===== src/rtl/vdma_wr_burst.sv =====
// VDMA write-side AXI burst engine: turns upstream beat requests
// into AW/W/B bursts fed from a show-ahead FIFO.
module vdma_wr_burst #(
  parameter int ADDR_WIDTH = 32,
  parameter int DATA_WIDTH = 64,
  parameter int LSIZE      = 9,
  parameter int MAX_BURST  = 256
) (
  input  logic                    clock,
  input  logic                    rst_n,
  input  logic                    frame_start,
  input  logic [ADDR_WIDTH-1:0]   frame_base,
  input  logic                    burst_req,
  input  logic                    tail_req,
  input  logic [LSIZE-1:0]        req_len,
  output logic                    resp,
  output logic                    done,
  input  logic [DATA_WIDTH-1:0]   fifo_rdata,
  input  logic                    fifo_empty,
  output logic                    fifo_rd_en,
  output logic [ADDR_WIDTH-1:0]   awaddr,
  output logic [7:0]              awlen,
  output logic [2:0]              awsize,
  output logic [1:0]              awburst,
  output logic                    awvalid,
  input  logic                    awready,
  output logic [DATA_WIDTH-1:0]   wdata,
  output logic [DATA_WIDTH/8-1:0] wstrb,
  output logic                    wlast,
  output logic                    wvalid,
  input  logic                    wready,
  input  logic [1:0]              bresp,
  input  logic                    bvalid,
  output logic                    bready,
  output logic                    err
);

  localparam int BYTES = DATA_WIDTH / 8;
  localparam int SZ    = $clog2(BYTES);
  localparam int BW    = $clog2(MAX_BURST + 1);

  typedef enum logic [2:0] {
    S_IDLE,
    S_AW,
    S_W,
    S_B,
    S_DONE
  } state_t;

  state_t state, state_nxt;

  logic [ADDR_WIDTH-1:0] cur_addr;
  logic [ADDR_WIDTH-1:0] addr_nxt;
  logic [LSIZE-1:0]      remaining;
  logic [LSIZE-1:0]      rem_nxt;
  logic [LSIZE-1:0]      len_src;
  logic [BW-1:0]         beats;
  logic [BW-1:0]         beats_nxt;
  logic [BW-1:0]         cnt;
  logic                  fs_pend;
  logic                  fs_hit;
  logic                  take;
  logic                  ld_aw;
  logic                  aw_hs;
  logic                  w_hs;
  logic                  b_hs;

  function automatic logic [BW-1:0] clip(
    input logic [LSIZE-1:0] n
  );
    if (32'(n) > MAX_BURST)
      return BW'(MAX_BURST);
    return BW'(n);
  endfunction

  // A pending frame reload always wins over a waiting request
  assign fs_hit = (state == S_IDLE) &&
                  (frame_start || fs_pend);
  assign take   = (state == S_IDLE) && !fs_hit &&
                  (burst_req || tail_req);

  assign aw_hs = awvalid && awready;
  assign w_hs  = wvalid && wready;
  assign b_hs  = bready && bvalid;

  assign rem_nxt   = remaining - LSIZE'(beats);
  assign addr_nxt  = cur_addr +
                     (ADDR_WIDTH'(beats) << SZ);
  assign len_src   = take ? req_len : rem_nxt;
  assign beats_nxt = clip(len_src);

  assign ld_aw = (take && (req_len != '0)) ||
                 (b_hs && (rem_nxt != '0));

  assign wvalid     = (state == S_W) && !fifo_empty;
  assign fifo_rd_en = w_hs;
  assign wdata      = fifo_rdata;
  assign wstrb      = '1;
  assign awsize     = 3'(SZ);
  assign awburst    = 2'b01;

  always_ff @(posedge clock or negedge rst_n) begin
    if (!rst_n)
      state <= S_IDLE;
    else
      state <= state_nxt;
  end

  always_comb begin
    state_nxt = state;
    unique case (state)
      S_IDLE:
        if (take)
          state_nxt = (req_len == '0) ? S_DONE : S_AW;
      S_AW:
        if (aw_hs)
          state_nxt = S_W;
      S_W:
        if (w_hs && wlast)
          state_nxt = S_B;
      S_B:
        if (b_hs)
          state_nxt = (rem_nxt == '0) ? S_DONE : S_AW;
      S_DONE:
        state_nxt = S_IDLE;
      default:
        state_nxt = S_IDLE;
    endcase
  end

  always_ff @(posedge clock or negedge rst_n) begin
    if (!rst_n) begin
      cur_addr  <= '0;
      remaining <= '0;
      beats     <= '0;
      cnt       <= '0;
      fs_pend   <= 1'b0;
      resp      <= 1'b0;
      done      <= 1'b0;
      awvalid   <= 1'b0;
      awaddr    <= '0;
      awlen     <= '0;
      wlast     <= 1'b0;
      bready    <= 1'b0;
      err       <= 1'b0;
    end else begin
      resp <= take;
      done <= (state_nxt == S_DONE);

      if (fs_hit)
        fs_pend <= 1'b0;
      else if (frame_start)
        fs_pend <= 1'b1;

      if (fs_hit) begin
        cur_addr <= frame_base;
        err      <= 1'b0;
      end

      if (take)
        remaining <= req_len;

      if (ld_aw) begin
        awvalid <= 1'b1;
        awaddr  <= take ? cur_addr : addr_nxt;
        awlen   <= 8'(beats_nxt - 1'b1);
        beats   <= beats_nxt;
      end else if (aw_hs) begin
        awvalid <= 1'b0;
      end

      // wlast is staged one beat ahead of the final handshake
      if (aw_hs) begin
        cnt   <= '0;
        wlast <= (beats == BW'(1));
      end else if (w_hs) begin
        cnt   <= cnt + 1'b1;
        wlast <= ({1'b0, cnt} + 2'd2) == {1'b0, beats};
      end

      if (w_hs && wlast)
        bready <= 1'b1;
      else if (b_hs)
        bready <= 1'b0;

      if (b_hs) begin
        cur_addr  <= addr_nxt;
        remaining <= rem_nxt;
        if (bresp != 2'b00)
          err <= 1'b1;
      end
    end
  end

endmodule


===== config.mk =====
export PLATFORM = ihp-sg13g2
export DESIGN_NAME = vdma_wr_burst
export DESIGN_NICKNAME = d
export VERILOG_FILES = /design/src/rtl/vdma_wr_burst.sv
export SDC_FILE = /design/constraint.sdc
export NUM_CORES = 1
export LEC_CHECK = 0
export ABC_AREA = 1
export BUFFER_PORTS_ARGS = -buffer_cell sg13g2_buf_2
export CAP_MARGIN = 10
export CORE_MARGIN = 25
export CORE_UTILIZATION = 45
export CTS_CLUSTER_SIZE = 5
export DETAILED_ROUTE_END_ITERATION = 16
export GPL_TIMING_DRIVEN = 0
export PLACE_DENSITY = 0.75
export SKIP_CTS_REPAIR_TIMING = 1
export SLEW_MARGIN = 20
export SYNTH_ARGS = -nofsm -noshare
export SYNTH_HDL_FRONTEND = slang
export SYNTH_SLANG_ARGS = --single-unit

===== constraint.sdc =====
create_clock -name clock -period 2.4 [get_ports clock]
set_input_delay 0 -clock clock [delete_from_list [all_inputs] [get_ports clock]]
set_output_delay 0 -clock clock [all_outputs]
set_load 0.005 [all_outputs]

# After elaboration in Yosys (flattened, before gate mapping)
# Cells that the tools add are included.
# W data, S select, Z words.
# word_totals
register_bits	109
# op_classes
n_addsub	5
magnitude_cmp	1
eq_ne	6
muxes	29
reduce_logical	27
# op_table
op	n
$mux W32	3
$mux W9	7
$add A32 B12 Y32	1
$logic_not A9 Y1	2
$mux W3	6
$reduce_bool A9 Y1	2
$reduce_bool A2 Y1	7
$mux W1	12
$pmux W3 S4	1
$add A9 B2 Y10 const B	1
$eq A10 B9 Y1	1
$logic_and A1 B1 Y1	10
$add A9 B1 Y9 const B	1
$eq A9 B1 Y1 const B	1
$gt A9 B9 Y1 const B	1
$sub A9 B9 Y9	1
$sub A8 B1 Y8 const B	1
$eq A3 B2 Y1 const B	2
$eq A3 B1 Y1 const B	1
$eq A3 B3 Y1 const B	1
$logic_not A3 Y1	1
$logic_or A1 B1 Y1	3
$logic_not A1 Y1	2

# Longest topological paths before layout
# Gate-level depths: netlist of the first run.
# depth
word_depth	10
depth_mapped	28
ltp_nobuf	26

# Worst setup path before layout of the first run
# OpenSTA, ideal clock, no wires.
# synth_timing
path_kind	reg-to-reg
startpoint	register beats[0]
endpoint	register cur_addr[28]
setup_ns	0.118
t_arrival_ns	2.167
t_required_ns	2.282
setup_slack_ns	0.115
path_stages_with_launch	21
synth_period_minus_slack_ns	2.285
cell_sequence	dfrbpq_1 > buf_16 > nand2_2 > inv_4 > a21oi_2 > nand2_2 > nand3_1 > nand2_2 > nand3_1 > nand2_2 > nand3_1 > nand2_2 > nand4_1 > nor3_2 > nand3_1 > nor3_2 > nand3_1 > nor3_2 > nand4_1 > a21oi_1 > nand2b_1
# synth_between
elab_chain_cells	2
# synth_lines
element	line	source
start: declaration	57	logic [BW-1:0] beats;
start signal: assignment	167	beats <= beats_nxt;
$add A32 B12 Y32	87	assign addr_nxt = cur_addr +
$mux W32	186	if (b_hs) begin
end signal: assignment	156	cur_addr <= frame_base;
end signal: assignment	187	cur_addr <= addr_nxt;
end: declaration	52	logic [ADDR_WIDTH-1:0] cur_addr;
# No other way between the ends.
# A chain may end at the register's enable or synchronous reset.

# Worst setup path in the final report of the first run
# layout_timing
startpoint	register beats[1]
endpoint	register cur_addr[31]
# Same word-level chain as after synthesis.

==> reports/metrics.cfg, run 1 <==
[synthesis]
synth-seq-area-share=0.440
ys_ff_latch=108
syn_inst=892
syn-cell-area_um2=12000
ys_warn_count=1
ys_types=34
syn_area_per_cell_um2=13.5

[min_path]
min_path_type=in -> reg
hold_end=remaining[5]
whs_path_depth=5
min_from=req_len[5]

[grt]
grt-ovfl-total=0
antenna_found_initial=0
grt_busiest_layer=Metal2
use_metal4=0.0000967
grt_use_metal2=0.243
grt_max_degree=17
grt_pass1_vias=6637
gr-usage-metal3=0.164
grt_pass1_wl_mm=50.0
grt_usage=0.0996

[power_and_ir_drop]
vdd_drop_max_uv=11300
p_leak_nw=708
power-per-cell-area_nw_per_um2=595
power_mw=10.1

[placed_design]
port_buffers=163
gp_congestion=0.682
dp_cells=1116
dpl.hpwl_mm=28.5

[timing]
finalHoldViolations=0
drv_fanout=1
setup_viol=51
fmax_mhz=389
period_share=1.07
setup_slack_ns=-0.170
slew_headroom=0.888
setup-tns-final_ns=-2.94
fin_crit_ns=2.57
fin_skew_ns=0.00462
maxSlewViolCount=0
tightest_slew_ns=0.281
rsz0062_at_grt=true

[finish]
antenna_cells=0
layout.cells.non_filler=1232
area_delta_synth_final_pct=40.7
drive_above_1_share=0.252
fin_nets=1346

[detailed_routing]
post_drt_wl_per_cell_um=30.0
wl_mm=37.0
drt_iter0_drc=509
route.metal4.wl_mm=2.02
drt-metal2-wl_mm=18.6
firstDrtPassIters=5
via_per_inst=5.82
drc=0
vias=7170
postRouteAntennaNets=0
dr_wl_metal3_mm=16.3

[setup_path]
critPathArrivalTime_ns=2.75
reg2reg_depth=22
r2r_setup_slack_ns=-0.17
r2r_end=cur_addr[31]
timing.rr.start=beats[1]
crit_type=reg -> reg
start_kind=flop
worst-path-max-fanout=5
cp_data_required_time_ns=2.58
crit_path_end_kind=flop

[outcome]
status=complete, but fails checks
violations=fanout limit, setup timing

[flow_run]
maxCapViolCount=0

[clock_network]
cts_tree=built
htreeDepth=4
cts_root_buf=buf_8
clock_sinks=108
cts.clk_slew.worst_paths_ns=0.03
clk_latency_ns=0.30
cts_inserted_buffers=17
cts.path.max_buffers=2

[die]
tapCellCount=0
row_count=42
start_util=0.465
die_height_um=213
die_w_um=213
dieArea_um2=45500
io_pins=241
core_um2=25800

logic make-up after synthesis:
family | share of synthesized area
xor gates and xnor gates | 0.0544
DFF | 0.440
AOI/OAI and AO/OA | 0.118
and+or+nand+nor | 0.248
other | 0.00121
muxes | 0.00906
buffers and inverters | 0.129
cell usage in the layout (no fill, tap or decap):
| cell | n |
|---|---|
| dfrbpq_2 | 7 |
| buf_2 | 169 |
| and2_1 | 5 |
| a21o_1 | 3 |
| xor2_1 | 13 |
| nand2_2 | 30 |
| nand3_1 | 50 |
| dfrbpq_1 | 101 |
| buf_16 | 34 |
| a221oi_1 | 1 |
| buf_8 | 16 |
| nor2b_2 | 1 |
| tielo | 2 |
| nor2b_1 | 12 |
| inv_4 | 3 |
| inv_2 | 3 |
| mux2_1 | 6 |
| a21oi_2 | 21 |
| a21oi_1 | 52 |
| dlygate4sd3_1 | 43 |
| nor2_1 | 36 |
| nand2b_1 | 11 |
| buf_4 | 3 |
| nor2_2 | 17 |
| nand3b_1 | 2 |
| nand4_1 | 8 |
| nor3_1 | 11 |
| nor4_1 | 5 |
| buf_1 | 174 |
| o21ai_1 | 44 |
| inv_1 | 99 |
| nor3_2 | 6 |
| tiehi | 11 |
| and3_1 | 2 |
| nand2_1 | 170 |
| xnor2_1 | 32 |
| inv_16 | 1 |
| a22oi_1 | 28 |
registers in the layout, indices dropped and copies added (netlist names):
name,count
awaddr,32
awlen,8
awvalid,1
beats,9
bready,1
cnt,9
cur_addr,32
done,1
err,1
fs_pend,1
remaining,9
resp,1
state,2
wlast,1
metrics by stage:
stage	hold WS [ns]	cell area [um^2]	util	setup WS, ns
after floorplan	0.0308	12100	-	0.115
after global placement	0.118	13600	0.525	-0.331
after detailed placement	0.118	13900	0.539	-0.650
after CTS	-0.171	14700	0.569	-0.656
after global routing	0.00143	16900	0.654	-0.367
final	0.00404	16900	0.654	-0.170
worst max-delay path, stage by stage (launching register included):
cell,delay (ns)
dfrbpq_2,0.22
inv_4,0.04
nand2_2,0.04
a21oi_2,0.07
nand2_2,0.04
nand3_1,0.09
nand2_2,0.05
nand3_1,0.10
nand2_2,0.06
nand3_1,0.10
nand2_2,0.06
nand4_1,0.11
buf_2,0.12
nor3_2,0.18
nand3_1,0.23
nor3_2,0.18
nand3_1,0.15
nor3_2,0.15
buf_2,0.13
nand3_1,0.09
nand2_2,0.05
a21oi_1,0.07
nand2b_1,0.10
layout make-up:
| type | instances | area, um^2 |
|---|---|---|
| multi-input combinational | 566 | 5410 |
| buffer | 112 | 1190 |
| inverter | 102 | 606 |
| timing repair buffer | 310 | 3520 |
| clock buffer | 17 | 749 |
| clock inverter | 4 | 21.8 |
| fill | 1264 | 8930 |
| tie | 13 | 94.3 |
| sequential | 108 | 5300 |
power breakdown:
part           switching (mW)  total (mW)  internal (mW)
sequential              0.391        3.92           3.53
clock                   0.531        1.54           1.00
combinational            2.62        4.61           1.99
total                    3.54        10.1           6.52
worst max path at each step:
stage,start,end,slack (ns)
global route,cur_addr[3],awaddr[31],-0.37
detailed placement,beats[1],awlen[0],-0.65
global placement,beats[1],awlen[0],-0.33
floorplan,beats[0],cur_addr[28],0.12
finish,beats[1],cur_addr[31],-0.17
CTS,beats[1],awlen[0],-0.66
synthesized netlist by cell type, drive strengths merged:
cell type  count  area share
nand2b        11      0.0083
mux2           6      0.0091
buf          114       0.082
nand3         50       0.038
nor2b         13       0.010
nand3b         2      0.0021
and2           5      0.0038
a21oi         73       0.056
nor4           5      0.0045
and3           2      0.0021
a221oi         1      0.0012
o21ai         44       0.033
nor2          53       0.032
tiehi          1     0.00060
nor3          17       0.016
xnor2         32       0.039
nand2        200        0.12
inv          102       0.047
xor2          13       0.016
dfrbpq       108        0.44
tielo          1     0.00060
nand4          8      0.0072
a21o           3      0.0032
a22oi         28       0.025
routing by layer:
layer / share of wire / vias up
Metal2: 0.50 / 3320
Metal5: 0.00092 / -
Metal3: 0.44 / 297
Metal4: 0.055 / 4
Metal1: - / 3549
(Power assumes the default switching activity.)
==> run 2, diff against run 1 <==
Settings changed: REMOVE_ABC_BUFFERS set to 1.
==> reports/metrics.cfg, run 2 (same netlist as run 1, synthesis figures left out) <==
[clock_network]
cts.clk_slew.worst_paths_ns=0.03  ; about the same
cts.path.max_buffers=2  ; unchanged
clock_sinks=108  ; unchanged
cts_inserted_buffers=17  ; unchanged
cts_tree=built
clk_latency_ns=0.30  ; about the same
htreeDepth=4  ; unchanged
cts_root_buf=buf_8

[die]
tapCellCount=0  ; unchanged
core_um2=25800  ; unchanged
row_count=42  ; unchanged
die_height_um=213  ; unchanged
io_pins=241  ; unchanged
start_util=0.465  ; unchanged
dieArea_um2=45500  ; unchanged
die_w_um=213  ; unchanged

[detailed_routing]
dr_wl_metal3_mm=14.7  ; -9.6%
wl_mm=33.1  ; -10%
drt_iter0_drc=336  ; -34%
route.metal4.wl_mm=1.02  ; -49%
post_drt_wl_per_cell_um=31.2  ; +4.0%
postRouteAntennaNets=0  ; unchanged
via_per_inst=6.12  ; +5.2%
vias=6497  ; -9.4%
firstDrtPassIters=5  ; unchanged
maxUsedRoutingLayer=Metal5
drc=0  ; unchanged
drt-metal2-wl_mm=15.5  ; -17%

[finish]
layout_commonest_cell=nand2_1
fin_nets=1175  ; -13%
fillers=1434  ; +13%
antenna_cells=0  ; unchanged
area_delta_synth_final_pct=22.4
layout.cells.non_filler=1061  ; -14%
final_area_um2=14700  ; -13%
reg_top3=awaddr x32, cur_addr x32
drive_above_1_share=0.189  ; -0.0639
final_cell_mix=nand2_1 (171), buf_2 (105), dfrbpq_1 (100), inv_1 (97), buf_1 (87)

[setup_path]
critPathArrivalTime_ns=2.79  ; +0.04 ns
crit_top_cell=nand3_1
worst-path-max-fanout=7  ; +2
crit_path_end_kind=flop
start_kind=flop
cp_data_required_time_ns=2.58  ; about the same
crit_type=reg -> reg
cp_cell_sequence=inv_2 -> nand2_2 -> a21oi_2 -> nand2_2 -> nand3_1 -> nand2_2 -> nand3_1 -> nand2_2 -> nand3_1 -> nand2_2 -> nand4_1 -> buf_2 -> nor3_2 -> nand3_1 -> nor3_2 -> nand3_1 -> nor3_2 -> buf_8 -> nand3_1 -> nand2_2 -> nand3_1 -> nand2_1 -> nand2_1
cp_slowest_cell=dfrbpq_2
cpPeakStageDelay_ns=0.21  ; -0.02 ns

[grt]
antenna_found_initial=0  ; unchanged
grt_pass1_vias=6321  ; -4.8%
grt_max_degree=17  ; unchanged
grt-ovfl-total=0  ; unchanged
grt_usage=0.0921  ; -0.00749
grt_pass1_wl_mm=45.9  ; -8.1%

[outcome]
violations=fanout limit, setup timing
status=complete, but fails checks

[power_and_ir_drop]
p_switching_mw=3.09  ; -13%
p_leak_nw=794  ; +12%
p_int_mw=6.11  ; -6.2%
netSwitchingFraction=0.336  ; -0.0164
combPwrFrac=0.407  ; -0.051
vdd_drop_max_uv=14800  ; +31%
seqPwrFrac=0.426  ; +0.037
power-per-cell-area_nw_per_um2=626  ; +5.1%
p_clk_frac=0.167  ; +0.014

[timing]
slew_headroom=0.895  ; +0.00755
rsz0062_at_grt=true
finalHoldViolations=0  ; unchanged
fin_skew_ns=0.00821  ; +0.00359 ns
period_share=1.09  ; +0.0153
tightest_slew_ns=0.263  ; -0.0189 ns
setup_slack_ns=-0.207  ; -0.0367 ns
fin_crit_ns=2.61  ; +0.0367 ns
maxSlewViolCount=0  ; unchanged
fmax_mhz=384  ; -1.4%
setup_viol=18  ; -65%
drv_fanout=1  ; unchanged

[placed_design]
place_area_um2=12500  ; -10%
port_buffers=99  ; -39%
gp_congestion=0.526  ; -23%
dpl.hpwl_mm=25.6  ; -10%
dp_cells=957  ; -14%

[min_path]
min_path_type=in -> out

[flow_run]
maxCapViolCount=0  ; unchanged

## run 2: cell count changes in the layout (fill, tap and decap cells not counted), sizes merged
cell,change
buf,-171
## run 2: power groups by stage
stage	registers, mW	clock network, mW	logic [mW]
detailed placement	3.93	0	3.25
CTS	3.91	1.57	3.27
global route	3.99	1.63	4.15
finish	3.92	1.54	3.74
global placement	3.93	0	3.09
floorplan	3.84	0	2.24
## run 2: metrics by stage
stage               hold slack (ns)  total power [mW]   util  TNS, ns  worst slack (ns)
floorplan                         0              6.08      -   -29.84             -1.02
global placement          0.0000286              7.01  0.465  -110.74             -2.47
detailed placement        0.0000286              7.17  0.484   -29.38             -1.05
CTS                          -0.182              8.75  0.514   -29.82             -1.06
global route              0.0000749              9.76  0.569    -7.23            -0.376
finish                    0.0000236              9.20  0.569    -2.29            -0.207
## run 2: final timing paths
| check | start | to | slack (ns) | cells past startpoint |
|---|---|---|---|---|
| hold / removal | fifo_rdata[8] | wdata[8] | 0.00002 | 0 |
| setup reg to reg | beats[1] | awaddr[31] | -0.21 | 23 |
| setup / recovery | beats[1] | awaddr[31] | -0.21 | 23 |
| hold reg to reg | awaddr[28] | awaddr[28] | 0.29 | 2 |
| max in group asynchronous | rst_n | beats[1] | 1.72 | 4 |
| min in group asynchronous | rst_n | cur_addr[15] | 0.08 | 2 |
## run 2: critical path: cells and delay by family (launching register included)
| kind | cells | cell delay, ns |
|---|---|---|
| AND/OR/NAND/NOR | 19 | 1.91 |
| flip-flops | 1 | 0.21 |
| AO/OA/AOI/OAI | 1 | 0.07 |
| buffers and inverters | 3 | 0.28 |
## run 2: area by class of cell
type                    instances  area [um^2]  share of cell area
tie cells                      13         94.3             0.00642
inverters                     102          597              0.0406
flip-flops and latches        108         5310               0.361
multi-input cells             566         5270               0.359
clock buffers                  17          749              0.0509
repair buffers                251         2670               0.181
clock inverters                 4         21.8             0.00148
## run 2: layer usage
layer   global-route usage  vias to the layer above
Metal1                   -                     3204
Metal2               0.193                     3036
Metal3               0.154                      201
Metal4             0.00319                       56
Metal5              0.0201                        -
==> run 3, diff against run 2 <==
Settings changed: CORE_UTILIZATION 45 to 48, PLACE_DENSITY 0.75 to 0.79.
==> reports/metrics.cfg, run 3 (same netlist as run 1, synthesis figures left out) <==
[placed_design]
dpl.hpwl_mm=24.8  ; -3.1%
place_area_um2=12500  ; unchanged
gp_congestion=0.510  ; -2.9%
dp_worst_setup_slack_ns=-0.998  ; +0.0510 ns
port_buffers=99  ; unchanged

[finish]
fillers=1229  ; -14%
final_cell_mix=nand2_1 (172), buf_2 (104), buf_1 (102), dfrbpq_1 (100), inv_1 (98)
reg_top3=awaddr x32, cur_addr x32
antenna_cells=0  ; unchanged
drive_above_1_share=0.201  ; +0.0122
final_area_um2=15300  ; +4.0%
layout_commonest_cell=nand2_1
regArea_um2=5310  ; unchanged
fin_nets=1200  ; +2.1%
area_delta_synth_final_pct=27.3
finish.utilization=0.627  ; +0.0575
multi_input_area_um2=5330  ; +1.1%

[setup_path]
start_kind=flop
reg2reg_depth=22  ; -4.3%
crit_path_end_kind=flop
cp_data_required_time_ns=2.58  ; about the same
worst-path-max-fanout=7  ; unchanged
critPathArrivalTime_ns=2.73  ; -0.06 ns
crit_type=reg -> reg

[timing]
fmax_mhz=392  ; +2.1%
setup_viol=25  ; +7
fin_crit_ns=2.55  ; -0.0541 ns
drv_fanout=1  ; unchanged
fin_skew_ns=0.00461  ; -0.00360 ns
period_share=1.06  ; -0.0225
setup_slack_ns=-0.153  ; +0.0541 ns
tightest_slew_ns=0.275  ; +0.0125 ns
finalHoldViolations=0  ; unchanged
rsz0062_at_grt=true
maxSlewViolCount=0  ; unchanged
slew_headroom=0.890  ; -0.00499
holdWs_ns=0.0000286  ; +0.00000494 ns

[die]
tapCellCount=0  ; unchanged
io_pins=241  ; unchanged
die_w_um=208  ; -2.4%
dieArea_um2=43400  ; -4.8%
row_count=41  ; -2.4%
die_height_um=208  ; -2.4%
start_util=0.492  ; +0.0273
core_um2=24400  ; -5.5%

[outcome]
violations=fanout limit, setup timing
status=complete, but fails checks

[clock_network]
cts_tree=built
htreeDepth=4  ; unchanged
clk_latency_ns=0.30  ; about the same
cts.clk_slew.worst_paths_ns=0.03  ; about the same
cts_inserted_buffers=17  ; unchanged
cts_root_buf=buf_8
clock_sinks=108  ; unchanged
cts.path.max_buffers=2  ; unchanged

[detailed_routing]
post_drt_wl_per_cell_um=30.5  ; -2.2%
drt_iter0_drc=335  ; -0.30%
drc=0  ; unchanged
wl_mm=33.1  ; about the same
vias=6598  ; +1.6%
via_per_inst=6.08  ; -0.78%
postRouteAntennaNets=0  ; unchanged
firstDrtPassIters=4  ; -1

[min_path]
min_path_type=in -> out
whs_path_depth=0  ; unchanged

[power_and_ir_drop]
vdd_drop_max_uv=20900  ; +41%
p_leak_nw=690  ; -13%
power-per-cell-area_nw_per_um2=617  ; -1.4%

[grt]
grt_max_degree=17  ; unchanged
grt_pass1_vias=6318  ; -0.047%
grt-ovfl-total=0  ; unchanged
antenna_found_initial=0  ; unchanged
grt_usage=0.0960  ; +0.00386
grt_pass1_wl_mm=45.6  ; -0.74%

[flow_run]
maxCapViolCount=0  ; unchanged

==> run 3: cell count changes in the layout (fill, tap and decap cells not counted), sizes merged <==
cell / previous run / this run
buf: 225 / 248
dlygate4sd3: 43 / 45
==> run 3: path summary, 6_finish.rpt <==
| path | from | end | slack [ns] |
|---|---|---|---|
| min in group asynchronous | rst_n | cur_addr[13] | 0.09 |
| worst min register to register | awaddr[27] | awaddr[27] | 0.29 |
| worst max register to register | beats[0] | cur_addr[31] | -0.15 |
| worst min-delay path | fifo_rdata[63] | wdata[63] | 0.00003 |
| max in group asynchronous | rst_n | cur_addr[25] | 1.56 |
| worst max-delay path | beats[0] | cur_addr[31] | -0.15 |
==> run 3: routing by layer <==
layer   up-vias  track usage  wire (um)
Metal5        -       0.0201       1780
Metal2     3051        0.203      15300
Metal3      234        0.160      14800
Metal1     3255            -          -
Metal4       58      0.00319       1280
==> run 3: metrics by stage <==
stage | power, mW | TNS, ns | instances
6_report | 9.43 | -1.77 | 1086
5_1_grt | 10.0 | -8.13 | 1086
4_1_cts | 8.72 | -28.37 | 978
3_5_place_dp | 7.16 | -27.19 | 957
3_3_place_gp | 6.99 | -101.02 | 888
2_1_floorplan | 6.08 | -29.84 | 789
==> run 3: area by class of cell <==
cell class / instances / area share
inverter: 102 / 0.0397
clock inverter: 4 / 0.00142
clock buffer: 17 / 0.0490
timing repair buffer: 276 / 0.208
multi-input combinational: 566 / 0.349
sequential: 108 / 0.347
tie: 13 / 0.00617
==> run 3: power by group <==
part / internal, mW / switching, mW
clock network: 1.00 / 0.540
registers: 3.53 / 0.407
logic: 1.73 / 2.22
total: 6.26 / 3.17
==> run 3: worst max-delay path, cell delays in order (launching register included) <==
cell and delay [ns]:
dfrbpq_2 0.22, nand2_2 0.07, inv_4 0.03, a21oi_2 0.07, nand2_2 0.04, nand3_1 0.09
nand2_2 0.05, nand3_1 0.12, nand2_2 0.05, nand3_1 0.11, nand2_2 0.06, nand4_1 0.10
buf_4 0.11, nor3_2 0.20, nand3_1 0.13, buf_4 0.10, nor3_2 0.11, nand3_1 0.18
nor3_2 0.14, buf_8 0.11, nand4_1 0.14, a21oi_1 0.11, nand2b_1 0.08
